===== config.mk =====
export PLATFORM = asap7
export DESIGN_NAME = pipe_hazard_unit
export DESIGN_NICKNAME = d
export VERILOG_FILES = /design/src/rtl/pipe_pkg.sv /design/src/rtl/hazard_match.sv /design/src/rtl/pipe_hazard_unit.sv
export SDC_FILE = /design/constraint.sdc
export NUM_CORES = 1
export LEC_CHECK = 0
export ABC_AREA = 1
export BUFFER_PORTS_ARGS = -buffer_cell BUFx4_ASAP7_75t_R
export CORE_MARGIN = 0.75
export CORE_UTILIZATION = 45
export CORNER = TC
export DETAILED_ROUTE_END_ITERATION = 10
export PLACE_DENSITY = 0.66
export SLEW_MARGIN = 20
export SYNTH_ARGS = -nofsm -noshare
export SYNTH_HDL_FRONTEND = slang
export SYNTH_SLANG_ARGS = --single-unit

===== constraint.sdc =====
# times in ps, capacitances in fF
create_clock -name clk -period 310 [get_ports clk]
set_clock_uncertainty 10 [all_clocks]
set_input_delay 15.5 -clock clk [delete_from_list [all_inputs] [get_ports clk]]
set_output_delay 15.5 -clock clk [all_outputs]
set_load 1 [all_outputs]

===== src/rtl/pipe_pkg.sv =====
// Shared types for the pipeline hazard unit: tracking entry, debug FSM states
// and forwarding select codes.
package pipe_pkg;

  // Widest register address the tracking entry can hold; REG_AW must not exceed it.
  localparam int TRK_AW = 16;

  typedef struct packed {
    logic              valid;
    logic [TRK_AW-1:0] waddr;
    logic              is_load;
  } trk_entry_t;

  typedef enum logic [1:0] {
    DBG_RUN  = 2'd0,
    DBG_HALT = 2'd1,
    DBG_STEP = 2'd2
  } dbg_state_t;

  localparam int FWD_RF  = 0;
  localparam int FWD_EXE = 1;
  localparam int FWD_MEM = 2;
  localparam int FWD_WB  = 3;

endpackage


===== src/rtl/hazard_match.sv =====
// One source operand: finds the youngest in-flight producer of the operand and
// flags a load whose data is not yet available.
import pipe_pkg::*;

module hazard_match #(
  parameter int REG_AW   = 5,
  parameter int DEPTH    = 3,
  parameter int LOAD_LAT = 1,
  parameter int FWD_W    = 2
) (
  input  trk_entry_t [DEPTH-1:0] trk,
  input  logic                   id_valid,
  input  logic                   src_used,
  input  logic [REG_AW-1:0]      src_addr,
  output logic [FWD_W-1:0]       fwd,
  output logic                   hazard
);

  logic [TRK_AW-1:0] src_ext;

  always_comb begin
    src_ext                = '0;
    src_ext[REG_AW-1:0]    = src_addr;
    fwd                    = FWD_W'(FWD_RF);
    hazard                 = 1'b0;
    if (id_valid && src_used && (src_addr != '0)) begin
      // Walk oldest to youngest so the youngest match is the one left standing.
      for (int k = DEPTH - 1; k >= 0; k--) begin
        if (trk[k].valid && (trk[k].waddr == src_ext)) begin
          fwd    = FWD_W'(k + 1);
          hazard = trk[k].is_load && (k < LOAD_LAT);
        end
      end
    end
    if (hazard) fwd = FWD_W'(FWD_RF);
  end

endmodule


===== src/rtl/pipe_hazard_unit.sv =====
// Forwarding/stall control for an in-order pipe with a tracked EXE..WB window.
// Define PIPE_DEBUG_EN to add the debug halt/single-step controller.
import pipe_pkg::*;

module pipe_hazard_unit #(
  parameter  int REG_AW   = 5,
  parameter  int DEPTH    = 3,
  parameter  int LOAD_LAT = 1,
  localparam int FWD_W    = $clog2(DEPTH + 1)
) (
  input  logic              clk,
  input  logic              rst,
  input  logic              id_valid,
  input  logic              id_rs_used,
  input  logic              id_rt_used,
  input  logic              id_wen,
  input  logic              id_is_load,
  input  logic [REG_AW-1:0] id_rs_addr,
  input  logic [REG_AW-1:0] id_rt_addr,
  input  logic [REG_AW-1:0] id_waddr,
  input  logic              mem_busy,
  input  logic              cnt_clr,
`ifdef PIPE_DEBUG_EN
  input  logic              debug_en,
  input  logic              debug_step,
`endif
  output logic [FWD_W-1:0]  fwd_a,
  output logic [FWD_W-1:0]  fwd_b,
  output logic              stall,
  output logic              if_en,
  output logic              id_en,
  output logic              exe_rst,
  output logic              back_en,
  output logic [15:0]       stall_cnt
);

  trk_entry_t [DEPTH-1:0] trk;
  trk_entry_t             id_entry;
  logic                   freeze;
  logic                   hazard_a;
  logic                   hazard_b;
  logic [15:0]            cnt_q;

`ifdef PIPE_DEBUG_EN
  dbg_state_t dbg_state;
  dbg_state_t dbg_next;
  logic       step_q;

  always_ff @(posedge clk or posedge rst) begin
    if (rst) begin
      dbg_state <= DBG_RUN;
      step_q    <= 1'b0;
    end else begin
      dbg_state <= dbg_next;
      step_q    <= debug_step;
    end
  end

  always_comb begin
    dbg_next = dbg_state;
    case (dbg_state)
      DBG_RUN:  if (debug_en) dbg_next = DBG_HALT;
      DBG_HALT: begin
        if (!debug_en)                dbg_next = DBG_RUN;
        else if (debug_step && !step_q) dbg_next = DBG_STEP;
      end
      DBG_STEP: dbg_next = debug_en ? DBG_HALT : DBG_RUN;
      default:  dbg_next = DBG_RUN;
    endcase
  end

  assign freeze = mem_busy || (dbg_state == DBG_HALT);
`else
  assign freeze = mem_busy;
`endif

  always_comb begin
    id_entry                    = '0;
    id_entry.valid              = id_valid && id_wen && (id_waddr != '0);
    id_entry.waddr[REG_AW-1:0]  = id_waddr;
    id_entry.is_load            = id_is_load;
  end

  hazard_match #(.REG_AW(REG_AW), .DEPTH(DEPTH), .LOAD_LAT(LOAD_LAT), .FWD_W(FWD_W)) u_match_rs (
    .trk      (trk),
    .id_valid (id_valid),
    .src_used (id_rs_used),
    .src_addr (id_rs_addr),
    .fwd      (fwd_a),
    .hazard   (hazard_a)
  );

  hazard_match #(.REG_AW(REG_AW), .DEPTH(DEPTH), .LOAD_LAT(LOAD_LAT), .FWD_W(FWD_W)) u_match_rt (
    .trk      (trk),
    .id_valid (id_valid),
    .src_used (id_rt_used),
    .src_addr (id_rt_addr),
    .fwd      (fwd_b),
    .hazard   (hazard_b)
  );

  assign stall   = hazard_a || hazard_b;
  assign if_en   = !freeze && !stall;
  assign id_en   = !freeze && !stall;
  assign exe_rst = stall && !freeze;
  assign back_en = !freeze;

  // A stalled ID slot enters EXE as a bubble while older entries keep moving.
  always_ff @(posedge clk or posedge rst) begin
    if (rst) begin
      trk <= '0;
    end else if (!freeze) begin
      trk[0] <= stall ? '0 : id_entry;
      for (int i = 1; i < DEPTH; i++) trk[i] <= trk[i-1];
    end
  end

  always_ff @(posedge clk or posedge rst) begin
    if (rst)                                      cnt_q <= '0;
    else if (cnt_clr)                             cnt_q <= '0;
    else if (stall && !freeze && (cnt_q != 16'hFFFF)) cnt_q <= cnt_q + 16'd1;
  end

  assign stall_cnt = cnt_q;

endmodule


# Yosys cells after proc, flatten, opt, wreduce, memory -nomap -nowiden
# Cells that the tools add are included.
[word_totals] regBits=68 out_inout_bits=25 wordCells=55
[op_classes] addsub=1 n_eq_ne=7 mux=17 n_reduce_logical=22
[op_table] cell="$eq A16 B5 Y1" n=6
[op_table] cell="$mux W16" n=2
[op_table] cell="$mux W2" n=10
[op_table] cell="$mux W18" n=1
[op_table] cell="$add A16 B1 Y16 const B" n=1
[op_table] cell="$ne A16 B16 Y1 const B" n=1
[op_table] cell="$logic_and A1 B1 Y1" n=15
[op_table] cell="$reduce_bool A5 Y1" n=3
[op_table] cell="$mux W1" n=4
[op_table] cell="$logic_not A1 Y1" n=2
[op_table] cell="$reduce_bool A2 Y1" n=1
[op_table] cell="$logic_or A1 B1 Y1" n=1

# Depth between registers and ports, before layout
# Gate-level depths: netlist (run 1).
[depth] word_depth=9 mapped_depth=11

# By module
# From an unflattened synthesis (run 1), not the netlist that was laid out.
[hier_totals] hier_cells=424 area_unflattened_um2=51.278
[by_module_without_submodules] module="pipe_hazard_unit" n_inst=1 cells_per_inst=240 area_per_inst_um2=32.295
[by_module_without_submodules] module="hazard_match" n_inst=2 cells_per_inst=92 area_per_inst_um2=9.492

# Worst setup path after synthesis (run 1)
# No wires, ideal clock.
[synth_path] path_type="register to register" startpoint="reg cnt_q[4] (netlist: stall_cnt[4])" endpoint="reg cnt_q[0] (netlist: stall_cnt[0])" setup_time_ps=20.5 t_arrival_ps=286.3 required_time_ps=279.5 setup_slack_ps=-6.8 path_stages_with_launch=10 n_path_buf=1 synth_period_minus_slack_ps=316.8 path_cell_list="DFFASRHQNx1 -> NOR2x1 -> NAND2x1 -> NOR3x1 -> NAND3x1 -> NOR3x1 -> OAI21x1 -> BUFx6f -> NAND2x1 -> NAND2x2"
[synth_between] elab_chain_len=3
[synth_rtl] item="from (decl)" line="pipe_hazard_unit.sv:42" source="logic [15:0] cnt_q;"
[synth_rtl] item="from (signal assigned)" line="pipe_hazard_unit.sv:121" source="else if (stall && !freeze && (cnt_q != 16'hFFFF)) cnt_q <= cnt_q + 16'd1;"
[synth_rtl] item="$ne A16 B16 Y1" line="pipe_hazard_unit.sv:121"
[synth_rtl] item="$logic_and A1 B1 Y1" line="pipe_hazard_unit.sv:121"
[synth_rtl] item="$reduce_bool A2 Y1 (no source line)"
# No other way between the ends.
# A chain may end at the register's enable or synchronous reset.

# Worst setup path in the final report (run 1)
[layout_path] startpoint="reg, netlist name trk[2]" endpoint="out exe_rst"
[layout_between] elab_chain_len=6
[layout_rtl] item="$eq A16 B5 Y1" line="hazard_match.sv:29" source="if (trk[k].valid && (trk[k].waddr == src_ext)) begin"
[layout_rtl] item="$logic_and A1 B1 Y1" line="hazard_match.sv:29"
[layout_rtl] item="$mux W1" line="hazard_match.sv:29"
[layout_rtl] item="$mux W1" line="hazard_match.sv:26" source="if (id_valid && src_used && (src_addr != '0)) begin"
[layout_rtl] item="$logic_or A1 B1 Y1 (*)" line="pipe_hazard_unit.sv:102" source="assign stall = hazard_a || hazard_b;"
[layout_rtl] item="$logic_and A1 B1 Y1 (*)" line="pipe_hazard_unit.sv:105" source="assign exe_rst = stall && !freeze;"
[layout_rtl] item="to (decl)" line="pipe_hazard_unit.sv:32" source="output logic exe_rst,"
# Every way passes the cells marked *; elsewhere a longest branch is shown, timed or not.

==> results of run 1 <==
## area by class of cell
cell class	instances	area, um^2
fill	520	38.02
inverter	39	1.808
timing repair buffer	103	10.25
sequential	35	13.27
tap	72	2.100
multi-input combinational	231	28.33
clock buffer	7	0.7436
tie	35	1.531
## cells by family (layout without fill, tap and decap cells)
logic type	after synthesis	after routing	synth area share
AO/OA/AOI/OAI	53	53	0.1306
XOR/XNOR	36	36	0.1303
flip-flops	35	35	0.2994
AND/OR/NAND/NOR	142	142	0.3537
other	1	35	0.0009872
buffers and inverters	55	149	0.08490
## repair_timing
action,4_1_cts,5_1_grt
gates cloned,1,0
hold buffers,17,0
resized for setup,26,14
pin swaps,41,33
setup endpoints to repair,18,28
setup buffers,15,0
endpoints found under the hold margin,48,0
## sequential cells by signal, indices dropped and copies added, names as in the netlist
| signal | count |
|---|---|
| stall_cnt | 16 |
| trk | 19 |
## routing by layer
layer | GRT usage | vias up
M1 | - | 1229
M2 | 0.1835 | 1731
M3 | 0.1964 | 111
M4 | 0.02105 | 30
M5 | 0.01716 | 0
M6 | 0 | 0
M7 | 0 | -
## worst reg2reg max path: stages, from the launching register on
cell	delay, ps
DFFASRHQNx1	73
BUFx3	27
BUFx6f	17
XNOR2x2	35
NOR3x1	13
NAND2x1	14
NOR2x1	17
OAI21x1	16
OAI21x1	27
BUFx3	31
NOR2x1	14
NOR2x1	14
## synth_stat cells (6+ instances only)
library cell	count	area, um^2
AO22x1	7	0.9185
AND3x1	8	0.6998
NAND3x1	9	1.443
NAND2x1	36	3.149
AOI21x1	11	1.283
BUFx2	6	0.4374
BUFx6f	7	1.021
XNOR2x2	23	3.689
XOR2x2	13	2.085
OA21x2	6	0.6124
INVx2	7	0.4082
DFFASRHQNx1	35	13.27
OAI21x1	9	1.050
NOR2x1	40	3.499
INVx1	32	1.400
NAND2x2	24	3.499
AO21x1	18	1.575
## how the worst min path moves through the flow
stage,endpoint,slack [ps],cells past startpoint,start
final,trk[17],8,4,id_valid
after global routing,trk[2],6,4,id_waddr[1]
after CTS,stall_cnt[12],7,5,cnt_clr
after detailed placement,trk[0],37,2,id_is_load
after global placement,trk[0],37,2,id_is_load
after floorplan,trk[0],12,1,id_is_load
## where the power goes
group / leakage [nW] / switching, mW / internal [mW]
clock: 0.887 / 0.0446 / 0.0407
sequential: 5.50 / 0.0106 / 0.101
combinational: 41.0 / 0.0591 / 0.0665
## stage by stage
stage / util / power, mW / area (um^2) / setup TNS (ps)
after detailed placement: 0.5512 / 0.2246 / 52.94 / -3.858
after CTS: 0.5981 / 0.3214 / 57.45 / -208.2
final: 0.6041 / 0.3224 / 58.03 / -252.5
after floorplan: - / 0.2035 / 45.80 / -67.73
after global routing: 0.6041 / 0.3344 / 58.03 / -539.1
after global placement: 0.5512 / 0.2239 / 52.94 / 0
==> results.ini, run 1 <==
[place]
dpl.cell_count=482
portBuffers=48
gp_congestion=0.5528
place_ws_ps=-0.9112
dp_hpwl_um=665.8

[pwr]
peakVddDrop_v=0.002095
p_leak_nw=47.36
p_per_area_mw_per_mm2=5556

[worst_hold_path]
hold_class=input port to register

[timing]
drv_slew=0
fmax_mhz=3031
slew_headroom=0.6475
setup_viol=22
hold_viol_final=0
grt_setup_unrepaired=yes
setup_ws_ps=-19.88
tightest_slew_ps=112.8
hold_ws_ps=8.134
period_minus_slack_ps=329.9
period_share=1.064

[logic_synthesis]
synth.distinct_cells=32
synthCells=322
yosysSeqAreaShare=0.2994
synth_seq_cells=35
yosysWarnings=1
avgSynthCellArea_um2=0.1376
synth-async-reset-ratio=1.000
syn_area_um2=44.31
ys.flop_type=DFFASRHQNx1

[floorplan]
start_util=0.4613
die_w_um=11.42
rows=36
core_area_um2=96.05
die_h_um=11.42
dieArea_um2=130.5
pin_count=49

[route]
drt-m2-wl_um=332
firstDrtPassIters=2
drc_errors=0
avgViaCountPerCell=5.941
dr.max_layer_used=M5
wirelength_um=889
wl_m4_um=43
m3_length_um=494
drt_iter0_markers=71
route.vias.total=3101
wl_per_cell_um=1.703
ant_nets=0

[run_status]
status=complete, but fails checks
violations=setup timing

[setup_path]
path_delay_family=flip-flops
r2r_cells=11
crit_path_start=trk[2]
cp_slowest_cell=DFFASRHQNx1
max_stage_delay_ps=76
path_max_fanout=3
crit_arrival_ps=304
cp.depth=8
critPathCapture=exe_rst
critPathCaptureType=output port
worstPathRequired_ps=285
crit_type=register to output port
reg2reg_slack_ps=-16
path_cells=BUFx3 -> XOR2x2 -> NAND3x1 -> NOR2x2 -> NAND2x2 -> AOI21x1 -> BUFx3 -> BUFx4f
r2r_start=trk[2]
crit_buf_inv=3
cp_common_cell=BUFx3
reg2reg_to=stall_cnt[14]
crit_path_start_kind=register

[clock_network]
cts_tree=built
htree_levels=2
cts_root_buffer=BUFx2
numCtsBuffers=5
insertion_delay_ps=52
path_clk_slew_ps=33
numClockSinks=35
clockBufferDepth=2

[global_route]
track_usage=0.08697
grt_pass1_wl_um=1493
grt_pass1_vias=3119
grt_start_max_net_pins=36
grt-ovfl-total=0

[layout]
area_growth_pct=30.96
antenna_cells=0
drive_gt1_frac=0.4867
finalNonFillerCells=522
layout.nets=474
final_cell_mix=NAND2x2, BUFx4, NOR2x1, DFFASRHQNx1, TIEHIx1

[job]
max_cap_violations=0

No activity file was read; power rests on OpenSTA's default activity.
==> run 2, diff against run 1 <==
--- a/config.mk
+++ b/config.mk
@@ -7,11 +7,12 @@
 export LEC_CHECK = 0
 export ABC_AREA = 1
 export BUFFER_PORTS_ARGS = -buffer_cell BUFx4_ASAP7_75t_R
-export CORE_MARGIN = 0.75
+export CORE_MARGIN = 1
 export CORE_UTILIZATION = 45
 export CORNER = TC
 export DETAILED_ROUTE_END_ITERATION = 10
 export PLACE_DENSITY = 0.66
+export SKIP_CTS_REPAIR_TIMING = 1
 export SLEW_MARGIN = 20
 export SYNTH_ARGS = -nofsm -noshare
 export SYNTH_HDL_FRONTEND = slang
==> run 2 against run 1 <==
Effect of this change: the run still ends with setup timing unresolved; combinational power decreased by 5%; sequential power about the same; worst setup slack got worse by 1.0 ps; clock power decreased by 16%; wire length decreased by 2.8%; hold slack got worse by 3.4 ps; non-clock buffer count decreased by 3; critical endpoint is now fwd_b[0].
==> results.ini, run 2 (synthesis gave the netlist of run 1 again) <==
[place]
placed_area_um2=52.59  ; -0.66%
gp_congestion=0.5248  ; -5.1%
dp_hpwl_um=674.9  ; +1.4%
dpl.cell_count=478  ; -0.83%
place_ws_ps=-0.2099  ; +0.7013 ps
portBuffers=48  ; unchanged

[run_status]
violations=setup timing
status=complete, but fails checks

[timing]
setup_ws_ps=-20.92  ; -1.042 ps
tightest_slew_ps=111.7  ; -1.113 ps
setup_viol=22  ; unchanged
fmax_mhz=3022  ; -0.32%
period_minus_slack_ps=330.9  ; +1.042 ps
drv_slew=0  ; unchanged
hold_viol_final=0  ; unchanged
grt_setup_unrepaired=yes
fin_tns_setup_ps=-274.1  ; -21.60 ps
slew_headroom=0.6510  ; +0.003478
period_share=1.067  ; +0.003362

[clock_network]
numClockSinks=35  ; unchanged
clockBufferDepth=2  ; unchanged
path_clk_slew_ps=37  ; +4 ps
cts_tree=built
numCtsBuffers=5  ; unchanged
insertion_delay_ps=54  ; about the same
cts_root_buffer=BUFx2
htree_levels=2  ; unchanged

[global_route]
grtUsagem4=0.02256  ; +0.001504
grt_start_max_net_pins=36  ; unchanged
track_usage=0.07790  ; -0.009064
use_m2=0.1604  ; -0.02310
grt_pass1_wl_um=1386  ; -7.2%
grt_busiest_layer=M3
grt_pass1_vias=2992  ; -4.1%
grtUsagem3=0.1751  ; -0.02132
grt-ovfl-total=0  ; unchanged

[pwr]
peakVddDrop_v=0.002062  ; -1.6%
p_int_mw=0.1864  ; -10%
p_switching_mw=0.1168  ; +2.2%
seqPwrFrac=0.368  ; +0.022
p_leak_nw=45.45  ; -4.0%
p_per_area_mw_per_mm2=5336  ; -4.0%
p_total_mw=0.3032  ; -5.9%
p_clk_frac=0.237  ; -0.028
p_sw_frac=0.3852  ; +0.03060
combPwrFrac=0.395  ; +0.005

[setup_path]
reg2reg_slack_ps=-17  ; -2 ps
crit_path_start_kind=register
path_delay_family=simple AND/OR/NAND/NOR gates
r2r_start=trk[2]
worstPathRequired_ps=285  ; about the same
critPathCaptureType=output port
r2r_cells=13  ; +2
path_max_fanout=3  ; unchanged
cp_slowest_cell=DFFASRHQNx1
crit_buf_inv=3  ; unchanged
reg2reg_to=stall_cnt[14]
crit_arrival_ps=305  ; about the same
path_cells=BUFx3 -> BUFx3 -> XNOR2x2 -> NOR3x1 -> NAND2x1 -> NOR2x1 -> NOR2x1 -> AND2x2 -> BUFx6f
crit_type=register to output port
max_stage_delay_ps=73  ; -3 ps

[route]
avgViaCountPerCell=5.820  ; -2.0%
route.vias.total=3032  ; -2.2%
drt_iter0_markers=31  ; -56%
ant_nets=0  ; unchanged
wl_per_cell_um=1.658  ; -2.6%
firstDrtPassIters=2  ; unchanged
drc_errors=0  ; unchanged
wirelength_um=864  ; -2.8%

[floorplan]
start_util=0.4613  ; unchanged
rows=36  ; unchanged
pin_count=49  ; unchanged
die_h_um=11.92  ; +4.4%
die_w_um=11.92  ; +4.4%
dieArea_um2=142.1  ; +8.9%
core_area_um2=96.05  ; unchanged

[worst_hold_path]
hold_path_depth=5  ; +1
hold_class=input port to register
worst_hold_path.endpoint=stall_cnt[12]
min-delay-start=cnt_clr

[layout]
antenna_cells=0  ; unchanged
final_cell_mix=NOR2x1, BUFx4, DFFASRHQNx1, TIEHIx1, INVx1
top_register=trk
largest_register_ffs=19  ; unchanged
drive_gt1_frac=0.4543  ; -0.03232
area_growth_pct=28.26
finalNonFillerCells=521  ; -0.19%
layout.nets=472  ; -0.42%
final_area_um2=56.83  ; -2.1%

[job]
max_cap_violations=0  ; unchanged

run 2: power groups by stage:
| stage | sequential [mW] | combinational [mW] | clock [mW] |
|---|---|---|---|
| final | 0.112 | 0.120 | 0.0720 |
| after global routing | 0.112 | 0.126 | 0.0758 |
| after CTS | 0.113 | 0.108 | 0.0726 |
| after detailed placement | 0.116 | 0.108 | 0 |
| after global placement | 0.116 | 0.107 | 0 |
| after floorplan | 0.114 | 0.0900 | 0 |
run 2: metrics by stage:
step / util / hold slack, ps
2_1_floorplan: - / 12.24
3_3_place_gp: 0.5475 / 37.19
3_5_place_dp: 0.5475 / 37.01
4_1_cts: 0.5536 / -27.71
5_1_grt: 0.5917 / 3.515
6_report: 0.5917 / 4.721
run 2: layer usage:
metal | part of all wire | wire [um] | vias to the layer above
M4 | 0.053 | 46 | 26
M3 | 0.55 | 471 | 101
M2 | 0.37 | 318 | 1678
M5 | 0.031 | 27 | 0
M7 | 0 | 0 | -
M6 | 0 | 0 | 0
M1 | - | - | 1227
run 2: area by class of cell:
type	count	area, um^2
clock inverters	2	0.1458
well taps	72	2.100
flip-flops and latches	35	13.27
inverters	39	1.808
tie cells	35	1.531
clock buffers	6	0.4374
fillers	523	39.22
multi-input cells	232	27.79
repair buffers	100	9.754
run 2: worst max path at each step:
stage                             from       endpoint  slack [ps]  cells after the start
after global routing            trk[2]       fwd_b[0]         -31                      9
after detailed placement        trk[2]  stall_cnt[12]        -0.2                      9
after global placement          trk[2]  stall_cnt[12]           3                      9
final                           trk[2]       fwd_b[0]         -21                      9
after CTS                       trk[2]          id_en         -44                      7
after floorplan           stall_cnt[4]   stall_cnt[0]          -7                      9
run 2: worst register-to-register path, stage by stage (launching register included):
cell and delay [ps]:
DFFASRHQNx1 73, BUFx3 27, BUFx3 18, NAND2x1 13, NAND2x1 11, NOR2x1 14
NAND3x1 14, BUFx3 21, NOR2x1 11, OAI21x1 14, OAI21x1 26, BUFx3 32
NOR2x1 14, NOR2x1 13
==> run 3, diff against run 2 <==
--- a/config.mk
+++ b/config.mk
@@ -11,7 +11,7 @@
 export CORE_UTILIZATION = 45
 export CORNER = TC
 export DETAILED_ROUTE_END_ITERATION = 10
-export PLACE_DENSITY = 0.66
+export PLACE_DENSITY = 0.64
 export SKIP_CTS_REPAIR_TIMING = 1
 export SLEW_MARGIN = 20
 export SYNTH_ARGS = -nofsm -noshare
==> constraint.sdc (replaced) <==
# times in ps, capacitances in fF
create_clock -name clk -period 370 [get_ports clk]
set_clock_uncertainty 10 [all_clocks]
set_input_delay 18.5 -clock clk [delete_from_list [all_inputs] [get_ports clk]]
set_output_delay 18.5 -clock clk [all_outputs]
set_load 1 [all_outputs]
==> run 3 against run 2 <==
Effect of this change: via count rose by 1.4%; combinational power fell by 18%; register-to-register slack improved by 50 ps; core utilization fell by 2.2 points; highest routed layer unchanged; clock-buffer cell count rose by 2; die area did not move; first-iteration DRC count rose to 3.2 times the previous value; critical endpoint is now id_en; the run now ends clean; sequential cell count did not move; wire length fell by 0.81%; sequential power fell by 17%; final cell count fell by 2.9%.
==> results.ini, run 3 (synthesis gave the netlist of run 1 again) <==
[floorplan]
pin_count=49  ; unchanged
die_w_um=11.92  ; unchanged
dieArea_um2=142.1  ; unchanged
start_util=0.4613  ; unchanged
die_h_um=11.92  ; unchanged
rows=36  ; unchanged
core_area_um2=96.05  ; unchanged

[route]
ant_nets=0  ; unchanged
firstDrtPassIters=2  ; unchanged
wirelength_um=857  ; -0.81%
drt_iter0_markers=98  ; +220%
avgViaCountPerCell=6.077  ; +4.4%
drc_errors=0  ; unchanged
route.vias.total=3075  ; +1.4%
wl_per_cell_um=1.694  ; +2.1%

[pwr]
p_total_mw=0.2643  ; -13%
p_sw_frac=0.3549  ; -0.03029
p_clk_frac=0.276  ; +0.039
p_leak_nw=40.82  ; -10%
peakVddDrop_v=0.001742  ; -16%
combPwrFrac=0.372  ; -0.023
p_int_mw=0.1705  ; -8.5%
seqPwrFrac=0.352  ; -0.016
p_per_area_mw_per_mm2=4833  ; -9.4%
p_switching_mw=0.09380  ; -20%

[worst_hold_path]
hold_class=input port to asynchronous set/reset pin

[layout]
antenna_cells=0  ; unchanged
finalNonFillerCells=506  ; -2.9%
nFillCells=528  ; +0.96%
final_common_cell=BUFx4
area_growth_pct=23.43
drive_gt1_frac=0.4194  ; -0.03499
layout.nets=457  ; -3.2%
final_cell_mix=BUFx4, NOR2x1, NAND2x1, DFFASRHQNx1, TIEHIx1
largest_register_ffs=19  ; unchanged
top_register=trk

[timing]
hold_viol_final=0  ; unchanged
tightest_slew_ps=154.7  ; +43.00 ps
setup_viol=0  ; -100%
fmax_mhz=2792
slew_headroom=0.5167  ; -0.1344
drv_slew=0  ; unchanged
period_share=0.9680
period_minus_slack_ps=358.2

[place]
portBuffers=48  ; unchanged
gp_congestion=0.5198  ; -0.95%
dp_hpwl_um=661.7  ; -2.0%
dpl.cell_count=465  ; -2.7%

[clock_network]
cts_root_buffer=BUFx2
path_clk_slew_ps=37  ; about the same
htree_levels=2  ; unchanged
numClockSinks=35  ; unchanged
insertion_delay_ps=54  ; about the same
numCtsBuffers=5  ; unchanged
clockBufferDepth=2  ; unchanged
cts_tree=built

[setup_path]
max_stage_delay_ps=88  ; +15 ps
reg2reg_slack_ps=33  ; +50 ps
crit_type=register to output port
path_max_fanout=9  ; +6
cp_slowest_cell=DFFASRHQNx1
crit_arrival_ps=330  ; +24 ps
crit_buf_inv=1  ; -2
path_delay_family=simple AND/OR/NAND/NOR gates
worstPathRequired_ps=342  ; +57 ps
critPathCaptureType=output port
crit_path_start_kind=register
path_cells=XOR2x2 -> NAND3x1 -> NOR2x2 -> NAND2x2 -> NAND2x1 -> NOR2x1 -> BUFx4

[global_route]
grt_start_max_net_pins=22  ; -39%
track_usage=0.07787  ; about the same
grt_pass1_vias=2828  ; -5.5%
grt_pass1_wl_um=1376  ; -0.72%
grt-ovfl-total=0  ; unchanged

[run_status]
status=finished, final reports clean

[job]
max_cap_violations=0  ; unchanged

run 3: cell count changes in the layout (fill, tap and decap cells not counted), sizes merged:
cell,change
NOR2,-1
INV,-2
BUF,-12
run 3: routing by layer:
layer	wire length, um	GRT usage	vias up
M1	-	-	1196
M2	358	0.1957	1705
M3	399	0.1446	135
M4	62	0.01648	39
M5	36	0.02516	0
M6	0	0	0
M7	0	0	-
run 3: area by class of cell:
class	instances	area, um^2	area share
well taps	72	2.100	0.03839
flip-flops and latches	35	13.27	0.2426
inverters	39	1.808	0.03306
tie cells	35	1.531	0.02799
multi-input cells	231	27.24	0.4980
repair buffers	86	7.961	0.1456
clock buffers	8	0.7873	0.01440
run 3: worst register-to-register path, stage by stage, from the launching register on:
cell and delay, ps:
DFFASRHQNx1 71, NOR2x1 28, NAND2x2 29, NOR3x1 34, NAND3x1 39, NOR3x1 22, OAI21x1 19, BUFx3 37
NAND2x1 21, NAND2x2 15
run 3: final timing paths:
check	endpoint	startpoint	cells past startpoint
hold reg to reg	trk[41]	trk[23]	1
hold / removal	trk[3]	rst	3
max in group asynchronous	trk[21]	rst	4
setup / recovery	id_en	trk[5]	7
min in group clk	trk[4]	id_waddr[3]	4
setup reg to reg	stall_cnt[8]	stall_cnt[0]	9
run 3: metrics by stage:
step	hold WS, ps	util	TNS [ps]	worst slack [ps]	instance area [um^2]
3_5_place_dp	40.73	0.5345	0	33.63	51.34
3_3_place_gp	40.52	0.5345	0	36.96	51.34
2_1_floorplan	15.24	-	0	53.23	45.80
6_report	7.805	0.5694	0	11.82	54.69
4_1_cts	-24.89	0.5427	-19.26	-9.697	52.12
5_1_grt	7.259	0.5694	-0.07697	-0.07697	54.69
run 3: power groups by stage:
| stage | Clock (mW) | Combinational, mW | Sequential, mW |
|---|---|---|---|
| after floorplan | 0 | 0.0754 | 0.0951 |
| after global placement | 0 | 0.0861 | 0.0987 |
| after detailed placement | 0 | 0.0865 | 0.0987 |
| after CTS | 0.0738 | 0.0868 | 0.0961 |
| after global routing | 0.0766 | 0.103 | 0.0939 |
| final | 0.0729 | 0.0983 | 0.0931 |
